### src/rtl/uart_pkg.sv
// Shared UART definitions: FSM state encodings, default bit period, parity type.
// Used by both the transmitter and the receiver.
package uart_pkg;

  localparam int UART_CLKS_PER_BIT_DEF = 870;

  // Parity sense: 0 = even (XOR of data bits), 1 = odd.
  localparam logic UART_PARITY_EVEN = 1'b0;
  localparam logic UART_PARITY_ODD  = 1'b1;
  localparam logic UART_PARITY_TYPE = UART_PARITY_EVEN;

  typedef enum logic [2:0] {
    ST_IDLE   = 3'd0,
    ST_START  = 3'd1,
    ST_DATA   = 3'd2,
    ST_PARITY = 3'd3,
    ST_STOP   = 3'd4
  } uart_state_e;

  function automatic logic uart_parity(input logic [7:0] data,
                                       input logic       ptype = UART_PARITY_TYPE);
    return (^data) ^ ptype;
  endfunction

endpackage

### src/rtl/uart_tx_if.sv
// Transmit request/status bundle between a byte producer and uart_tx.
// The producer strobes i_Tx_DV for one cycle while o_Tx_Ready is high.
interface uart_tx_if;
  logic       i_Tx_DV;
  logic [7:0] i_Tx_Byte;
  logic       o_Tx_Serial;
  logic       o_Tx_Active;
  logic       o_Tx_Ready;
  logic       o_Tx_Done;

  modport master (
    output i_Tx_DV, i_Tx_Byte,
    input  o_Tx_Serial, o_Tx_Active, o_Tx_Ready, o_Tx_Done
  );

  modport slave (
    input  i_Tx_DV, i_Tx_Byte,
    output o_Tx_Serial, o_Tx_Active, o_Tx_Ready, o_Tx_Done
  );
endinterface

### src/rtl/uart_baud_cnt.sv
// Per-bit clock counter: counts 0..CLKS_PER_BIT-1 while enabled, wraps at the bit boundary.
// Terminal-count pulse is combinational in the last cycle of each bit; clear has priority.
module uart_baud_cnt #(
  parameter int CLKS_PER_BIT = 870
) (
  input  logic i_Clock,
  input  logic i_Reset,
  input  logic clear,
  input  logic enable,
  output logic tc
);

  localparam int CNT_W = (CLKS_PER_BIT > 1) ? $clog2(CLKS_PER_BIT) : 1;
  localparam logic [CNT_W-1:0] CNT_MAX = CNT_W'(CLKS_PER_BIT - 1);

  logic [CNT_W-1:0] cnt_q;

  assign tc = enable && (cnt_q == CNT_MAX);

  always_ff @(posedge i_Clock) begin
    if (i_Reset || clear) begin
      cnt_q <= '0;
    end else if (enable) begin
      cnt_q <= tc ? '0 : cnt_q + CNT_W'(1);
    end
  end

endmodule

### src/rtl/uart_tx.sv
// UART transmitter: start, 8 data bits LSB first, optional even parity (UART_TX_PARITY_EN), stop.
// Line goes low the cycle after an accepted i_Tx_DV; requests while busy are dropped.
module uart_tx
  import uart_pkg::*;
#(
  parameter int CLKS_PER_BIT = UART_CLKS_PER_BIT_DEF
) (
  input  logic      i_Clock,
  input  logic      i_Reset,
  uart_tx_if.slave  tx
);

  uart_state_e state_q, state_d;
  logic [7:0]  shift_q, shift_d;
  logic [2:0]  bit_idx_q, bit_idx_d;
  logic        serial_q, serial_d;
  logic        active_q, done_q;
  logic        baud_clr, baud_en, baud_tc;
`ifdef UART_TX_PARITY_EN
  logic        parity_q, parity_d;
`endif

  uart_baud_cnt #(
    .CLKS_PER_BIT (CLKS_PER_BIT)
  ) u_baud_cnt (
    .i_Clock (i_Clock),
    .i_Reset (i_Reset),
    .clear   (baud_clr),
    .enable  (baud_en),
    .tc      (baud_tc)
  );

  always_comb begin
    state_d   = state_q;
    shift_d   = shift_q;
    bit_idx_d = bit_idx_q;
    baud_clr  = 1'b0;
    baud_en   = (state_q != ST_IDLE);
`ifdef UART_TX_PARITY_EN
    parity_d  = parity_q;
`endif
    case (state_q)
      ST_IDLE: begin
        baud_clr = 1'b1;
        if (tx.i_Tx_DV) begin
          state_d   = ST_START;
          shift_d   = tx.i_Tx_Byte;
          bit_idx_d = 3'd0;
`ifdef UART_TX_PARITY_EN
          parity_d  = uart_parity(tx.i_Tx_Byte);
`endif
        end
      end
      ST_START: begin
        if (baud_tc) state_d = ST_DATA;
      end
      ST_DATA: begin
        if (baud_tc) begin
          if (bit_idx_q == 3'd7) begin
`ifdef UART_TX_PARITY_EN
            state_d = ST_PARITY;
`else
            state_d = ST_STOP;
`endif
          end else begin
            bit_idx_d = bit_idx_q + 3'd1;
            shift_d   = {1'b0, shift_q[7:1]};
          end
        end
      end
`ifdef UART_TX_PARITY_EN
      ST_PARITY: begin
        if (baud_tc) state_d = ST_STOP;
      end
`endif
      ST_STOP: begin
        if (baud_tc) state_d = ST_IDLE;
      end
      default: state_d = ST_IDLE;
    endcase

    // Line level is decoded from the next state so the register leads the state by nothing.
    serial_d = 1'b1;
    case (state_d)
      ST_START:  serial_d = 1'b0;
      ST_DATA:   serial_d = shift_d[0];
`ifdef UART_TX_PARITY_EN
      ST_PARITY: serial_d = parity_q;
`endif
      default:   serial_d = 1'b1;
    endcase
  end

  always_ff @(posedge i_Clock) begin
    if (i_Reset) begin
      state_q   <= ST_IDLE;
      shift_q   <= '0;
      bit_idx_q <= '0;
      serial_q  <= 1'b1;
      active_q  <= 1'b0;
      done_q    <= 1'b0;
`ifdef UART_TX_PARITY_EN
      parity_q  <= 1'b0;
`endif
    end else begin
      state_q   <= state_d;
      shift_q   <= shift_d;
      bit_idx_q <= bit_idx_d;
      serial_q  <= serial_d;
      active_q  <= (state_d != ST_IDLE);
      done_q    <= (state_q == ST_STOP) && baud_tc;
`ifdef UART_TX_PARITY_EN
      parity_q  <= parity_d;
`endif
    end
  end

  assign tx.o_Tx_Serial = serial_q;
  assign tx.o_Tx_Active = active_q;
  assign tx.o_Tx_Done   = done_q;
  assign tx.o_Tx_Ready  = (state_q == ST_IDLE);

endmodule

### src/flat_wrapper.sv
// flat-port wrapper written by rule: the top's interface ports become plain ports
module uart_tx_flat import uart_pkg::*;
#(
  parameter int CLKS_PER_BIT = UART_CLKS_PER_BIT_DEF
)
  (i_Clock, i_Reset, tx_i_Tx_DV, tx_i_Tx_Byte, tx_o_Tx_Serial, tx_o_Tx_Active, tx_o_Tx_Ready, tx_o_Tx_Done);
  uart_tx_if tx_i ();
  input  logic i_Clock;
  input  logic i_Reset;
  input wire logic [$bits(tx_i.i_Tx_DV)-1:0] tx_i_Tx_DV;
  input wire logic [$bits(tx_i.i_Tx_Byte)-1:0] tx_i_Tx_Byte;
  output wire logic [$bits(tx_i.o_Tx_Serial)-1:0] tx_o_Tx_Serial;
  output wire logic [$bits(tx_i.o_Tx_Active)-1:0] tx_o_Tx_Active;
  output wire logic [$bits(tx_i.o_Tx_Ready)-1:0] tx_o_Tx_Ready;
  output wire logic [$bits(tx_i.o_Tx_Done)-1:0] tx_o_Tx_Done;
  assign tx_i.i_Tx_DV = tx_i_Tx_DV;
  assign tx_i.i_Tx_Byte = tx_i_Tx_Byte;
  assign tx_o_Tx_Serial = tx_i.o_Tx_Serial;
  assign tx_o_Tx_Active = tx_i.o_Tx_Active;
  assign tx_o_Tx_Ready = tx_i.o_Tx_Ready;
  assign tx_o_Tx_Done = tx_i.o_Tx_Done;
  uart_tx #(.CLKS_PER_BIT(CLKS_PER_BIT)) u_core (.i_Clock(i_Clock), .i_Reset(i_Reset), .tx(tx_i));
endmodule
### config.mk
export PLATFORM = ihp-sg13g2
export DESIGN_NAME = uart_tx_flat
export DESIGN_NICKNAME = d
export VERILOG_FILES = /design/src/rtl/uart_pkg.sv /design/src/rtl/uart_tx_if.sv /design/src/rtl/uart_baud_cnt.sv /design/src/rtl/uart_tx.sv /design/src/flat_wrapper.sv
export SDC_FILE = /design/constraint.sdc
export NUM_CORES = 1
export LEC_CHECK = 0
export BUFFER_PORTS_ARGS = -buffer_cell sg13g2_buf_4
export CORE_UTILIZATION = 44
export DETAILED_ROUTE_END_ITERATION = 7
export MAX_ROUTING_LAYER = Metal4
export SLEW_MARGIN = 10
export SYNTH_ARGS = -nofsm -noshare
export SYNTH_HDL_FRONTEND = slang
export SYNTH_SLANG_ARGS = --single-unit
export TNS_END_PERCENT = 30
### constraint.sdc
create_clock -name i_Clock -period 1.7 [get_ports i_Clock]
set_input_delay 0.425 -clock i_Clock [delete_from_list [all_inputs] [get_ports i_Clock]]
set_output_delay 0.425 -clock i_Clock [all_outputs]
set_load 0.05 [all_outputs]
## Yosys cells after proc, flatten, opt, wreduce, memory -nomap -nowiden

Index checks and enable logic that the tools add are counted.

- Logic and storage cells: 45
- Register bits after elaboration: 27
- Output and inout port bits: 4
- Input bits: 11

- Multiplexer cells: 17
- Reductions and logical operators: 8
- Eq/ne operators: 10
- $add $sub $neg: 2

Operators with widths:

| cell | count |
|---|---|
| two-way mux 3 bit | 8 |
| two-way mux 8 bit | 3 |
| one-hot mux 8 bit (2 select lines) | 1 |
| one-hot mux 3 bit (4 select lines) | 1 |
| adder 10 x 1 -> 10 bit, second input constant | 1 |
| == test 10 bit, second input constant | 1 |
| two-way mux 10 bit | 1 |
| == test 3 x 1 -> 1 bit, second input constant | 2 |
| == test 3 x 2 -> 1 bit, second input constant | 2 |
| == test 3 bit, second input constant | 2 |
| one-hot mux 3 bit (2 select lines) | 1 |
| nonzero test 3 bit | 2 |
| inequality test 2 bit, second input constant | 2 |
| AND reduction 4 bit | 1 |
| adder 3 x 1 -> 3 bit, second input constant | 1 |
| logical NOT 3 bit | 1 |
| logical AND 1 bit | 2 |
| inequality test 2 x 1 -> 1 bit, second input constant | 1 |
| one-hot mux 1 bit (2 select lines) | 1 |
| nonzero test 2 bit | 1 |
| logical OR 1 bit | 1 |
| two-way mux 1 bit | 1 |

## Depth between registers and ports, before layout

Gate-level depths: netlist of run 1.

- Depth in word-level cells: 6
- Mapped depth: 8
- Mapped depth without buffers: 7

## Hierarchy

A second synthesis of run 1 with hierarchy kept.

- Cells, all modules: 142
- Area total of the unflattened synthesis: 2447.4 sq um

By module, submodules not included:

| module | times used | area each (sq um) | sequential area each (sq um) | cells an instance |
|---|---|---|---|---|
| uart_tx | 1 | 1520.2 | 832.8 | 87 |
| uart_baud_cnt | 1 | 927.2 | 489.9 | 55 |

## Least setup slack after synthesis of run 1

No wires, ideal clock.

- Path kind: register to register
- Start: register u_core.state_q[2]
- End: register u_core.serial_q (netlist: u_core.tx.o_Tx_Serial)
- Cell stages (with the launch flop): 8
- Setup time: 0.127 ns
- Slack: 0.499 ns
- Data arrival time: 1.075 ns
- Path buffers: 0
- Clock period less this slack: 1.201 ns
- Required time: 1.573 ns
- Cells stage by stage: dfrbpq_1 > nor2_2 > nand2_1 > inv_1 > and2_1 > nor2_2 > a221oi_1 > a21oi_1

- Elaborated cells on any way between the ends: 17
- Classes of those cells: 5 x eq/ne; 9 x mux; 3 x reduce/logical

RTL lines:

| what | line | RTL |
|---|---|---|
| start, declared | uart_tx.sv:13 | `uart_state_e state_q, state_d;` |
| start signal, assigned | uart_tx.sv:106 | `state_q <= state_d;` |
| logical NOT 3 bit (*) | -- |  |
| via tx_o_Tx_Ready | flat_wrapper.sv:14 | `output wire logic [$bits(tx_i.o_Tx_Ready)-1:0] tx_o_Tx_Ready;` |
| one-hot mux 3 bit (4 select lines) | uart_tx.sv:42 | `case (state_q)` |
| == test 3 x 2 -> 1 bit or == test 3 x 1 -> 1 bit (tied branches) | uart_tx.sv:84 | `case (state_d)` |
| one-hot mux 1 bit (2 select lines) (*) | uart_tx.sv:84 |  |
| end signal, assigned | uart_tx.sv:109 | `serial_q <= serial_d;` |
| end, declared | uart_tx.sv:16 | `logic serial_q, serial_d;` |

Mark *: on every way through the listed nets, which the timed path passes. The rest lies on a longest branch. The select of a mux whose other input is x is not followed.
A chain may end at the register's enable or synchronous reset.

## Final worst setup path of run 1

- Start: register u_core.state_q[2]
- End: output port tx_o_Tx_Ready

- Word-level cells in the longest chain between the ends: 1

Ends and longest elaborated chain:

| what | line | RTL |
|---|---|---|
| logical NOT 3 bit | uart_tx.sv:121 | `assign tx.o_Tx_Ready = (state_q == ST_IDLE);` |
| end, declared | flat_wrapper.sv:14 |  |

No other way between the ends.

==> results.txt, run 1 <==
The overall routing resource usage is 6.29%. The total number of yosys warnings was 1; the fraction of final layout cells sized beyond drive strength 1 was 13.7%. The number of antenna diodes in the final layout is 0.

The tools report the root buffer cell as sg13g2_buf_4. The tools report the maximum clock insertion buffer count as 2. For the static leakage, the log shows 0.141 uW.

The portion of total power attributed to combinational logic is 6.5%. The flow ran to the end, and the final reports show no timing, DRC or antenna violations. The final route contains 982 vias.

After global routing the overflow that remains totals 0. For this design the top-level I/O count stands at 15. Along the worst path, the maximum fanout reaches 7. In this run, synthesis produced a sequential element count of 27. Synthesis handed over a netlist of 137 instances.

In this run the critical register-to-register path is launched from u_core.u_baud_cnt.cnt_q[0]. The remaining max-slew budget at the tightest pin is 92.0%, and the well tap count is 0. CTS clock-pin slew for the worst setup and hold paths: 0.05 ns. The final number of hold-violating endpoints came out at 0. Detailed placement ended at an HPWL of 2840 um. Setup slack on the worst reg-to-reg path comes out at 0.42 ns. The logs give 0.605 for the weighted congestion at the end of routability-driven global placement and 56.8% for the share of the core filled with cells. Count of H-tree levels built during CTS: 2. The worst-case IR drop observed on VDD is 0.00269 V. The wire length reported by the detailed router was 3540 um. The worst hold path passes through 2 cells. The run gives 0 as the residual antenna-violating net count after detailed routing. Wire length per cell after detailed routing: 19.4 um. The final cycle utilization of the critical path is 76.3%, and the data required time at the worst endpoint is 1.27 ns.

The pre-antenna-repair detailed-routing pass consisted of 4 iterations. The run gives 56.5% as the portion of the post-synthesis area used by sequential elements. For the number of failing setup endpoints in the final timing report, the log shows 0. For this block, the initial DRC count from the detailed router was 91. The total power is 1200 uW.

STA classifies the critical path endpoint as a primary output. The critical path starts at u_core.state_q[2]. In this run the critical register-to-register path is captured at u_core.shift_q[5]. The cell row count was 18; the number of port buffers was 14. STA puts the critical path data arrival time at 0.87 ns.

The die covers 11700 um2. The max-fanout violation count came out at 0. For the pin with the worst max-slew slack, the measured transition is 0.201 ns.

Based on the critical path, the design can be clocked at up to 771 MHz. The internal power contribution was 1020 uW; the number of buffers created by CTS was 5. In this run the power spent charging and discharging nets is 177 uW. Counting cells, the worst reg-to-reg path comes to 6. The tool flagged a number of max-cap violations equal to 0.

The area of the core was 4930 um2. The hold buffer count at cts came out at 0. The mean cell area of the mapped netlist works out to 17.1 um2. The number of placed instances, taps included, is 177.

TritonCTS built the clock tree. The tools report the number of buffers inserted by post-CTS setup repair as 0. The critical setup path kind was flip-flop to primary output.

Counting every sink on the clock net gives 27. The shortest period the worst path allows is 1.30 ns, and the number of remaining DRC errors is 0. The max-slew violation count is 0. Net switching is 14.8% of the power.

The tightest min-delay check is of the flip-flop to flip-flop type. The clock arrives with 0.00520 ns of skew. Aggregate negative setup slack: 0 ns. The clock latency at the later pin of the worst-skew pair is 0.19 ns. For the number of standard cells in the layout, taps in and fillers out, the log shows 183.

For this run, the post-layout net count is 195. After detailed routing, the number of vias per cell comes to 5.37. The first global-routing pass estimated 5670 um of wire. The vertical extent of the die was 108 um; the horizontal extent of the die was 108 um. The worst setup path is launched from a flip-flop.

Once the floorplan was initialized, standard cells occupied 47.5% of the core. On the final layout, the worst hold slack is 0.305 ns. The number of resized instances in the post-cts repair step is 0, and the power density of the placed cells is 427 nW/um2.

The clock network accounts for 19.6% of the total power. The initial antenna violation count came out at 0. The number of library cell types mapped by synthesis is 27.

The most critical setup path has its endpoint at tx_o_Tx_Ready. The top cell types in the final layout, fill and taps aside, are 27 x sg13g2_dfrbpq_1, 27 x sg13g2_tiehi, 19 x sg13g2_buf_4. Entering global routing, the biggest net connects 9 pins. The run gives 967 as the number of global-route vias before repair. Of the total power, registers draw 73.9%. Setup repair after global routing left no endpoint under its margin. The mapped netlist covers 2340 um2. The area added between synthesis and finish was 19.6%.
## cell usage after synthesis
cell type        instances  area (um2)
sg13g2_xor2_1            5        72.6
sg13g2_nor2_2            3        32.7
sg13g2_nor2b_1           1        9.07
sg13g2_nand4_1           4        43.5
sg13g2_nor3_2            1        16.3
sg13g2_xnor2_1           4        58.1
sg13g2_and3_2            1        12.7
sg13g2_nand2_1          11        79.8
sg13g2_buf_1             2        14.5
sg13g2_nand3_1           5        45.4
sg13g2_tiehi             1        7.26
sg13g2_inv_1             8        43.5
sg13g2_and2_1            4        36.3
sg13g2_nor4_1            1        10.9
sg13g2_a22oi_1           7        75.9
sg13g2_nand2b_1          4        36.3
sg13g2_buf_2             2        18.1
sg13g2_a21oi_1          14         127
sg13g2_and3_1            1        12.7
sg13g2_nor3_1            6        54.4
sg13g2_nor2_1           16         116
sg13g2_a221oi_1          1        14.5
sg13g2_o21ai_1           3        27.2
sg13g2_dfrbpq_1         27        1320
sg13g2_or2_1             3        27.2
sg13g2_buf_4             1        14.5
sg13g2_nor2b_2           1        12.7
## cell type report
class / instances / area [um2]
inverters: 8 / 43.5
repair buffers: 19 / 240
multi-input cells: 96 / 922
clock buffers: 5 / 72.6
fillers: 287 / 2130
flip-flops and latches: 27 / 1320
tie cells: 27 / 196
clock inverters: 1 / 5.44
## critical path, cell delays in order (launching register included)
cell	delay [ns]
sg13g2_dfrbpq_1	0.23
sg13g2_nor2_2	0.12
sg13g2_nand2_1	0.11
sg13g2_inv_1	0.08
sg13g2_buf_4	0.14
## layer usage
layer   GRT usage, %  vias to the layer above  wire (um)
Metal1             -                      547          -
Metal2          12.2                      414       2000
Metal3          6.62                       21       1440
Metal4             0                        0         94
Metal5             -                        -          0
## cells by family (layout without fill, tap and decap cells)
family | after synthesis | in the layout | synth area share, %
buf+inv | 13 | 33 | 3.87
compound gates | 25 | 25 | 10.4
other cells | 1 | 27 | 0.310
xor+xnor | 9 | 9 | 5.58
flops | 27 | 27 | 56.5
simple gates | 62 | 62 | 23.3
## per-stage QoR
| stage | cell area [um2] | worst slack (ns) |
|---|---|---|
| after global routing | 2800 | 0.264 |
| after CTS | 2800 | 0.396 |
| final | 2800 | 0.402 |
| after floorplan | 2530 | 0.499 |
| after global placement | 2720 | 0.454 |
| after detailed placement | 2720 | 0.428 |
## power by group through the flow
stage | combinational [uW] | sequential, uW | clock (uW)
floorplan | 41.2 | 900 | 0
global placement | 75.5 | 896 | 0
detailed placement | 76.7 | 896 | 0
CTS | 76.8 | 884 | 245
global route | 85.5 | 884 | 267
finish | 77.5 | 884 | 235
## how the worst min path moves through the flow
stage | start | end | slack (ns)
after floorplan | u_core.bit_idx_q[2] | u_core.bit_idx_q[2] | 0.26
after global placement | u_core.bit_idx_q[2] | u_core.bit_idx_q[2] | 0.28
after detailed placement | u_core.bit_idx_q[2] | u_core.bit_idx_q[2] | 0.29
after CTS | u_core.bit_idx_q[2] | u_core.bit_idx_q[2] | 0.30
after global routing | u_core.bit_idx_q[2] | u_core.bit_idx_q[2] | 0.32
final | u_core.bit_idx_q[2] | u_core.bit_idx_q[2] | 0.30
## state kept, by name (all words and copies together) (netlist names)
| register | flops |
|---|---|
| u_core.tx.o_Tx_Active | 1 |
| u_core.u_baud_cnt.cnt_q | 10 |
| u_core.tx.o_Tx_Done | 1 |
| u_core.bit_idx_q | 3 |
| u_core.tx.o_Tx_Serial | 1 |
| u_core.shift_q | 8 |
| u_core.state_q | 3 |
Power figures use the tool's default switching activity.
==> run 2, diff against run 1 <==
--- a/config.mk
+++ b/config.mk
@@ -5,6 +5,7 @@
 export SDC_FILE = /design/constraint.sdc
 export NUM_CORES = 1
 export LEC_CHECK = 0
+export ABC_AREA = 1
 export BUFFER_PORTS_ARGS = -buffer_cell sg13g2_buf_4
 export CORE_UTILIZATION = 44
 export DETAILED_ROUTE_END_ITERATION = 7
==> constraint.sdc (replaced) <==
create_clock -name i_Clock -period 1.2 [get_ports i_Clock]
set_input_delay 0.3 -clock i_Clock [delete_from_list [all_inputs] [get_ports i_Clock]]
set_output_delay 0.3 -clock i_Clock [all_outputs]
set_load 0.05 [all_outputs]
==> run 2 against run 1 <==
Against the previous run:
- combinational power rose by 59%
- flip-flop and latch count did not move
- die area rose by 5.1%
- hold slack got worse by 0.043 ns
- clock-buffer cell count did not move
- critical path depth did not move
- clock skew barely moved
- register-to-register slack got worse by 0.30 ns
- critical endpoint unchanged
- largest power group unchanged
- highest routed layer unchanged
==> results.txt, run 2 <==
The run finished with clean final reports. The final layout contains routed wiring with a total length of 3760 um. The total power is 1710 uW, and the overall routing resource usage is 6.90%. The netlist area before placement is 2520 um2, and the mean cell area of the mapped netlist is 14.7 um2. The instance count of the mapped netlist was 171. The most common library cell in the layout ignoring fill and taps is sg13g2_nand2_1. The max-fanout violation count is 0, and the multi-input combinational cell area is 1010 um2. The register with the most flip-flops in the layout has 10 of them.

The commonest cells after synthesis are 43 x sg13g2_nand2_1, 27 x sg13g2_dfrbpq_1, 22 x sg13g2_inv_1, 16 x sg13g2_nor2_1, 11 x sg13g2_a21oi_1. The power density of the placed cells is 568 nW/um2. The largest registers in the layout are u_core.u_baud_cnt.cnt_q: 10 flops, u_core.shift_q: 8 flops.

TritonCTS built the clock tree. The number of standard cells in the layout, taps in and fillers out is 223, and the maximum fanout along the worst path is 4. Tracing the worst setup path back leads to its startpoint at u_core.state_q[0]. Dividing the detail-routed wire length by the instance count gives 16.9 um. STA classifies the critical path startpoint as a flip-flop. The static leakage is 0.158 uW. The run gives 0 as the count of max-cap constraint violations.

For the worst setup path, the data arrival time is 0.80 ns. Count of vias placed by the detailed router: 1083. Most instantiated flip-flop cell in the synthesis netlist: sg13g2_dfrbpq_1.

In this run the worst hold path is classified as primary input to flip-flop. The I/O pin count is 15. The detail route stage leaves a number of antenna-violating nets equal to 0. The initial antenna violation count was 0; the maximum clock insertion buffer count was 2.

The logs give 0 for the aggregate global routing overflow and 326 for the layout filler cell count. For this design, the sink count on the clock tree is 27. The global-route wire length before repair came out at 6760 um. For the pin with the worst max-slew slack, the measured transition is 0.198 ns. The run gives 92.1% as the remaining max-slew budget at the tightest pin.

The initial utilization of the core area, before any placement, comes to 46.6%. The average via count per standard cell is 4.86, and the layout net count is 235. The number of remaining DRC errors is 0.

The logs give 1181 for the number of global-route vias before repair and 214 for the number of placed instances with taps included. The worst path needs 1.10 ns of the cycle, external delays included. In this run, post-CTS hold repair placed 0 buffers. The clock reaches the later pin of the worst-skew pair after 0.19 ns.

In this run the most critical hold path is launched from i_Reset. For the number of diodes, the log shows 0. The sequential cell area is 1320 um2, and the register bit total from synthesis is 27. Horizontal extent of the die: 111 um. For the worst setup path, the data required time is 0.90 ns.

The logs give 2920 um2 for the cell area after placement and 0.00704 V for the peak supply drop. On the final layout, the worst clock skew is 0.00477 ns. Placed wire-length estimate after detailed placement: 2940 um.

The worst setup path is captured at a primary output. The weighted congestion at the end of routability-driven global placement was 0.582. The count of H-tree levels built during CTS is 2, and the max-slew violation count is 0. The vertical extent of the die came out at 111 um. The run gives 4 as the first-pass iteration count of the detailed router. Across all hold checks on the routed design, the worst slack comes to 0.262 ns.

Leaving out fill and tap cells, the most frequent cells in the layout are 43 x sg13g2_nand2_1, 27 x sg13g2_tiehi, 26 x sg13g2_dfrbpq_1. Of the cells placed in the final design, the portion with a size suffix greater than 1 is 17.5%. The final number of hold-violating endpoints came out at 0. In the post-synthesis netlist, the cell with the most instances is sg13g2_nand2_1. The setup slack of the critical path after layout was 0.102 ns; the CTS clock-pin slew for the worst setup and hold paths was 0.05 ns. During placement, the flow inserted port buffers numbering 14. The cell at the slowest stage of the critical path was sg13g2_dfrbpq_1. The critical path in this run is classified as flip-flop to primary output.

In the finished design, the share of the clock period the worst path needs comes to 91.5%. The maximum number of pins on one net before global-route repair is 9, and the number of library cell types mapped by synthesis is 26. Based on the critical path, the design can be clocked at up to 911 MHz. The area of the core was 5410 um2. Setup violations remaining at the end of the flow were counted as 0.

The critical path goes through nor2_2 > nand2_2 > inv_1 > buf_4. The run gives 0.0838 ns as the worst slack after detailed placement. CTS placed an instance of sg13g2_buf_4 at the clock tree root.

In this run, the number of DRC markers left after iteration 0 of detailed routing was 46. Row generation in the floorplan step produced 19 rows. TritonCTS created 5 clock buffers. The floorplan step defined a die boundary enclosing 12300 um2.

The top cell type by total area after synthesis is sg13g2_dfrbpq_1. The portion of the post-synthesis area used by sequential elements was 52.5%. The total number of yosys warnings is 1. The area added between synthesis and finish is 19.9%. In this run the critical register-to-register path is launched from u_core.bit_idx_q[1]. The flow inserted 0 tap cells. The run gives 3020 um2 as the post-route cell area. The register name with the most flops was u_core.u_baud_cnt.cnt_q. In this design, the stage delay of the slowest critical-path cell is 0.20 ns. The synthesized design devotes to its leading area cell type 52.5% of total area.

Ranked by total cell area, the synthesized netlist is headed by sg13g2_dfrbpq_1 52%, sg13g2_nand2_1 12%, sg13g2_inv_1 4.8%.
-- run 2: cell count changes after synthesis, sizes merged, moves of 5 or more --
cell | before | now
a22oi | 7 | 0
inv | 8 | 26
nand2 | 11 | 48
xor2 | 5 | 0
-- run 2: final cells by class --
cell class              instances  share of cell area, %
clock inverters                 1                  0.180
inverters                      26                   5.11
repair buffers                 21                   8.41
clock buffers                   5                   2.40
tie cells                      27                   6.49
multi-input cells             116                   33.6
flip-flops and latches         27                   43.8
-- run 2: logic make-up after synthesis --
logic type                Yosys count  synth area share (%)
other                               1                 0.288
DFF                                27                  52.5
xor gates and xnor gates            1                 0.576
AOI/OAI and AO/OA                  20                  7.56
and+or+nand+nor                    95                  32.1
buffers and inverters              27                  6.98
-- run 2: per-layer routing --
layer | global-route usage [%] | routed length [um]
Metal5 | - | 0
Metal4 | 0 | 28
Metal3 | 7.92 | 1740
Metal2 | 12.4 | 2000
-- run 2: what timing repair did --
action | CTS | global route
gates resized for setup | 0 | 2
endpoints found under the setup margin | 0 | 11
setup buffers | 0 | 3
-- run 2: report_power, final --
part / switching (uW) / internal (uW)
logic: 74.5 / 48.8
clock network: 182 / 157
registers: 8.68 / 1240
total: 265 / 1450
-- run 2: critical path: cells and delay by family (launching register included) --
kind                   cells  cell delay, ns
and+or+nand+nor            2            0.19
buffers and inverters      2            0.20
DFF                        1            0.20
-- run 2: worst paths after layout --
check / to / slack (ns) / cells after the start
max reg2reg: u_core.bit_idx_q[1] / 0.12 / 9
min reg2reg: u_core.shift_q[7] / 0.30 / 2
min: u_core.shift_q[0] / 0.26 / 2
max: tx_o_Tx_Ready / 0.10 / 4
-- run 2: stage by stage --
stage,utilization [%],TNS [ns]
after floorplan,-,0
after global placement,53.9,0
after detailed placement,53.9,0
after CTS,55.3,0
after global routing,55.8,-0.0238
final,55.8,0
==> run 3, diff against run 2 <==
--- a/config.mk
+++ b/config.mk
@@ -5,7 +5,6 @@
 export SDC_FILE = /design/constraint.sdc
 export NUM_CORES = 1
 export LEC_CHECK = 0
-export ABC_AREA = 1
 export BUFFER_PORTS_ARGS = -buffer_cell sg13g2_buf_4
 export CORE_UTILIZATION = 44
 export DETAILED_ROUTE_END_ITERATION = 7
==> run 3 against run 2 <==
Against the previous run:
- design area fell by 2.6%
- critical path type is now flip-flop to flip-flop
- setup slack got worse by 0.042 ns
- via count decreased by 3.7%
- critical path depth rose by 3
- hold slack got worse by 0.019 ns
- sequential share of layout area grew 1.3 points
- largest cell class unchanged
- die area decreased by 4.8%
- critical endpoint is now u_core.tx.o_Tx_Serial
- fmax fell by 3.7%
- total power down 0.64%
- first-iteration DRC count fell by 13%
- core utilization is 3.8 points higher
- global-route usage shrank 0.099 points
==> results.txt, run 3 (synthesis results as in run 1) <==
On the final layout, the worst hold slack is 0.243 ns. The worst setup path is captured at a flip-flop. The region available for standard cell placement spans 4930 um2. The cell at the slowest stage of the critical path is sg13g2_dfrbpq_1. The cell area after placement is 2770 um2, and the CTS clock-pin slew for the worst setup and hold paths is 0.05 ns. Measured along the x axis, the die boundary spans 108 um. For this configuration, the core starts out at a cell density of 47.5%. For the maximum number of pins on one net before global-route repair, the log shows 9. The count of vias placed by the detailed router was 1043. The transition time at the pin with the least slew margin was 0.193 ns; the count of max-cap constraint violations was 0. The tools report the setup slack of the critical path after layout as 0.0600 ns. The I/O pin count came out at 15. The library cells used most frequently in the layout, excluding fill and tap cells, are 27 x sg13g2_tiehi, 25 x sg13g2_dfrbpq_1, 19 x sg13g2_buf_4. Detailed placement ended at an HPWL of 2870 um. The aggregate global routing overflow came out at 0. The vertical extent of the die came out at 108 um. Setup repair after global routing could not meet its margin everywhere. The run gives 0 as the initial antenna violation count.

In the final layout, the registers with the most flip-flops are u_core.u_baud_cnt.cnt_q: 10 flops, u_core.shift_q: 8 flops. Combinational cells account for 6.9% of the total power. Maximum clock insertion buffer count: 2. The number of global-route vias before repair came out at 1079. Summed over all cells, the static leakage comes to 0.136 uW. The power density of the placed cells works out to 579 nW/um2.

For the max-fanout violation count, the log shows 0. The max-slew violation count is 0. During tapcell insertion the tool placed 0 well taps.

Of the cells placed in the final design, the portion with a size suffix greater than 1 is 16.7%. Across the VDD grid, the largest voltage drop is 0.00470 V. The shortest period the worst path allows was 1.14 ns; the global-route wire length before repair was 6090 um.

The analysis attributes to net switching a power of 255 uW. The stage delay of the slowest cell on the critical path works out to 0.19 ns. The register with the most flip-flops in the layout has 10 of them.

The first detailed-routing pass ran for 4 iterations. In the finished design, the share of the clock period the worst path needs comes to 95.0%. Summed over all layers, the routed wires come to 3660 um.

TritonCTS built the clock tree. The library cell used most frequently in the layout, excluding fill and tap cells, is sg13g2_tiehi. For the maximum frequency from static timing analysis, the log shows 877 MHz. The path class of the lowest-slack min-delay path is primary input to flip-flop. The clock reaches the later pin of the worst-skew pair after 0.19 ns.

For the worst setup path, the data required time is 1.27 ns. Global routing used 6.81% of the available tracks. The setup path with the least slack is of type flip-flop to flip-flop. Setup violations remaining at the end of the flow were counted as 0. Clock tree synthesis inserted a total of 5 buffers. The final number of hold-violating endpoints was 0. The type of element launching the critical path was a flip-flop. Ranked by flip-flop count, first place goes to u_core.u_baud_cnt.cnt_q.

The worst slack after detailed placement is -0.0214 ns, and the residual antenna-violating net count after detailed routing is 0. For the clock group share of total power, the log shows 19.6%. The cell sitting at the root of the clock tree is a sg13g2_buf_4. For the number of diodes, the log shows 0.

The flow ran to the end, and the final reports show no timing, DRC or antenna violations. Power share of the sequential group: 73.5%. The area growth from synthesis to layout is 25.6%.

Post-route cell area: 2940 um2. The clock arrives with 0.00251 ns of skew. Cell internal power was estimated by the tool at 1450 uW.

At the worst endpoint, the arrival time is 1.21 ns. Of all nets on the critical path, the largest fanout is 4. Remaining max-slew budget at the tightest pin: 92.3%. The tools report the number of remaining DRC errors as 0.

The signal on the critical path passes through nor2b_2 > nand4_1 > buf_2 > nor3_2 > nor2_2 > a221oi_1 > a21oi_1. Counting every sink on the clock net gives 27. After detailed routing, the average wire length per cell comes to 18.5 um. Using the TritonRoute via totals, the vias-per-cell ratio works out to 5.27.

The proportion of total power due to net switching is 15.0%, and the layout net count is 210. The hold buffer count at cts is 0, and the weighted congestion at the end of routability-driven global placement is 0.581. The number of design-rule violations left by the first detailed-router iteration was 40.

The die covers 11700 um2. Number of port buffers: 14. The count of H-tree levels built during CTS was 2; the cell row count was 18.
==> run 3: worst max-delay path: cells and delay by family (launching register included) <==
kind	cells	cell delay [ns]
flops	1	0.19
simple gates	4	0.45
compound gates	2	0.27
buf+inv	1	0.11
==> run 3: timing repair <==
item	in CTS	in global routing
endpoints found under the setup margin	4	20
setup buffers	0	9
endpoints found under the hold margin	0	0
gates resized for setup	1	5
pin swaps	1	7
==> run 3: final cells by class <==
cell class,count,area (um2)
Clock buffer,5,72.6
Fill cell,270,1990
Timing Repair Buffer,34,368
Sequential cell,27,1330
Clock inverter,1,5.44
Inverter,8,45.4
Multi-Input combinational cell,96,927
Tie cell,27,196
==> run 3: per-layer routing <==
layer   global-route usage, %  vias to the layer above  routed length (um)
Metal1                      -                      579                   -
Metal2                   12.2                      444                2010
Metal3                   7.92                       20                1600
Metal4                      0                        0                  56
Metal5                      -                        -                   0
==> run 3: power groups by stage <==
stage | combinational, uW | clock [uW] | sequential (uW)
after detailed placement | 112 | 0 | 1270
after CTS | 113 | 349 | 1250
after floorplan | 58.8 | 0 | 1280
after global placement | 111 | 0 | 1270
final | 118 | 335 | 1250
after global routing | 130 | 383 | 1250
==> run 3: stage by stage <==
stage / power (uW) / util (%) / std cells / setup TNS, ns
5_1_grt: 1760 / 59.6 / 198 / -0.0441
4_1_cts: 1710 / 57.8 / 189 / -0.0248
2_1_floorplan: 1330 / - / 163 / 0
3_5_place_dp: 1380 / 56.2 / 183 / -0.0501
3_3_place_gp: 1380 / 56.2 / 183 / -0.0127
6_report: 1700 / 59.6 / 198 / 0
==> run 3: path summary, 6_finish.rpt <==
kind                              start               endpoint  slack, ns  cells after the start
max          u_core.u_baud_cnt.cnt_q[0]  u_core.tx.o_Tx_Serial       0.06                      7
min                             i_Reset  u_core.tx.o_Tx_Active       0.24                      2
max reg2reg  u_core.u_baud_cnt.cnt_q[0]  u_core.tx.o_Tx_Serial       0.06                      7
min reg2reg         u_core.bit_idx_q[2]    u_core.bit_idx_q[2]       0.30                      2
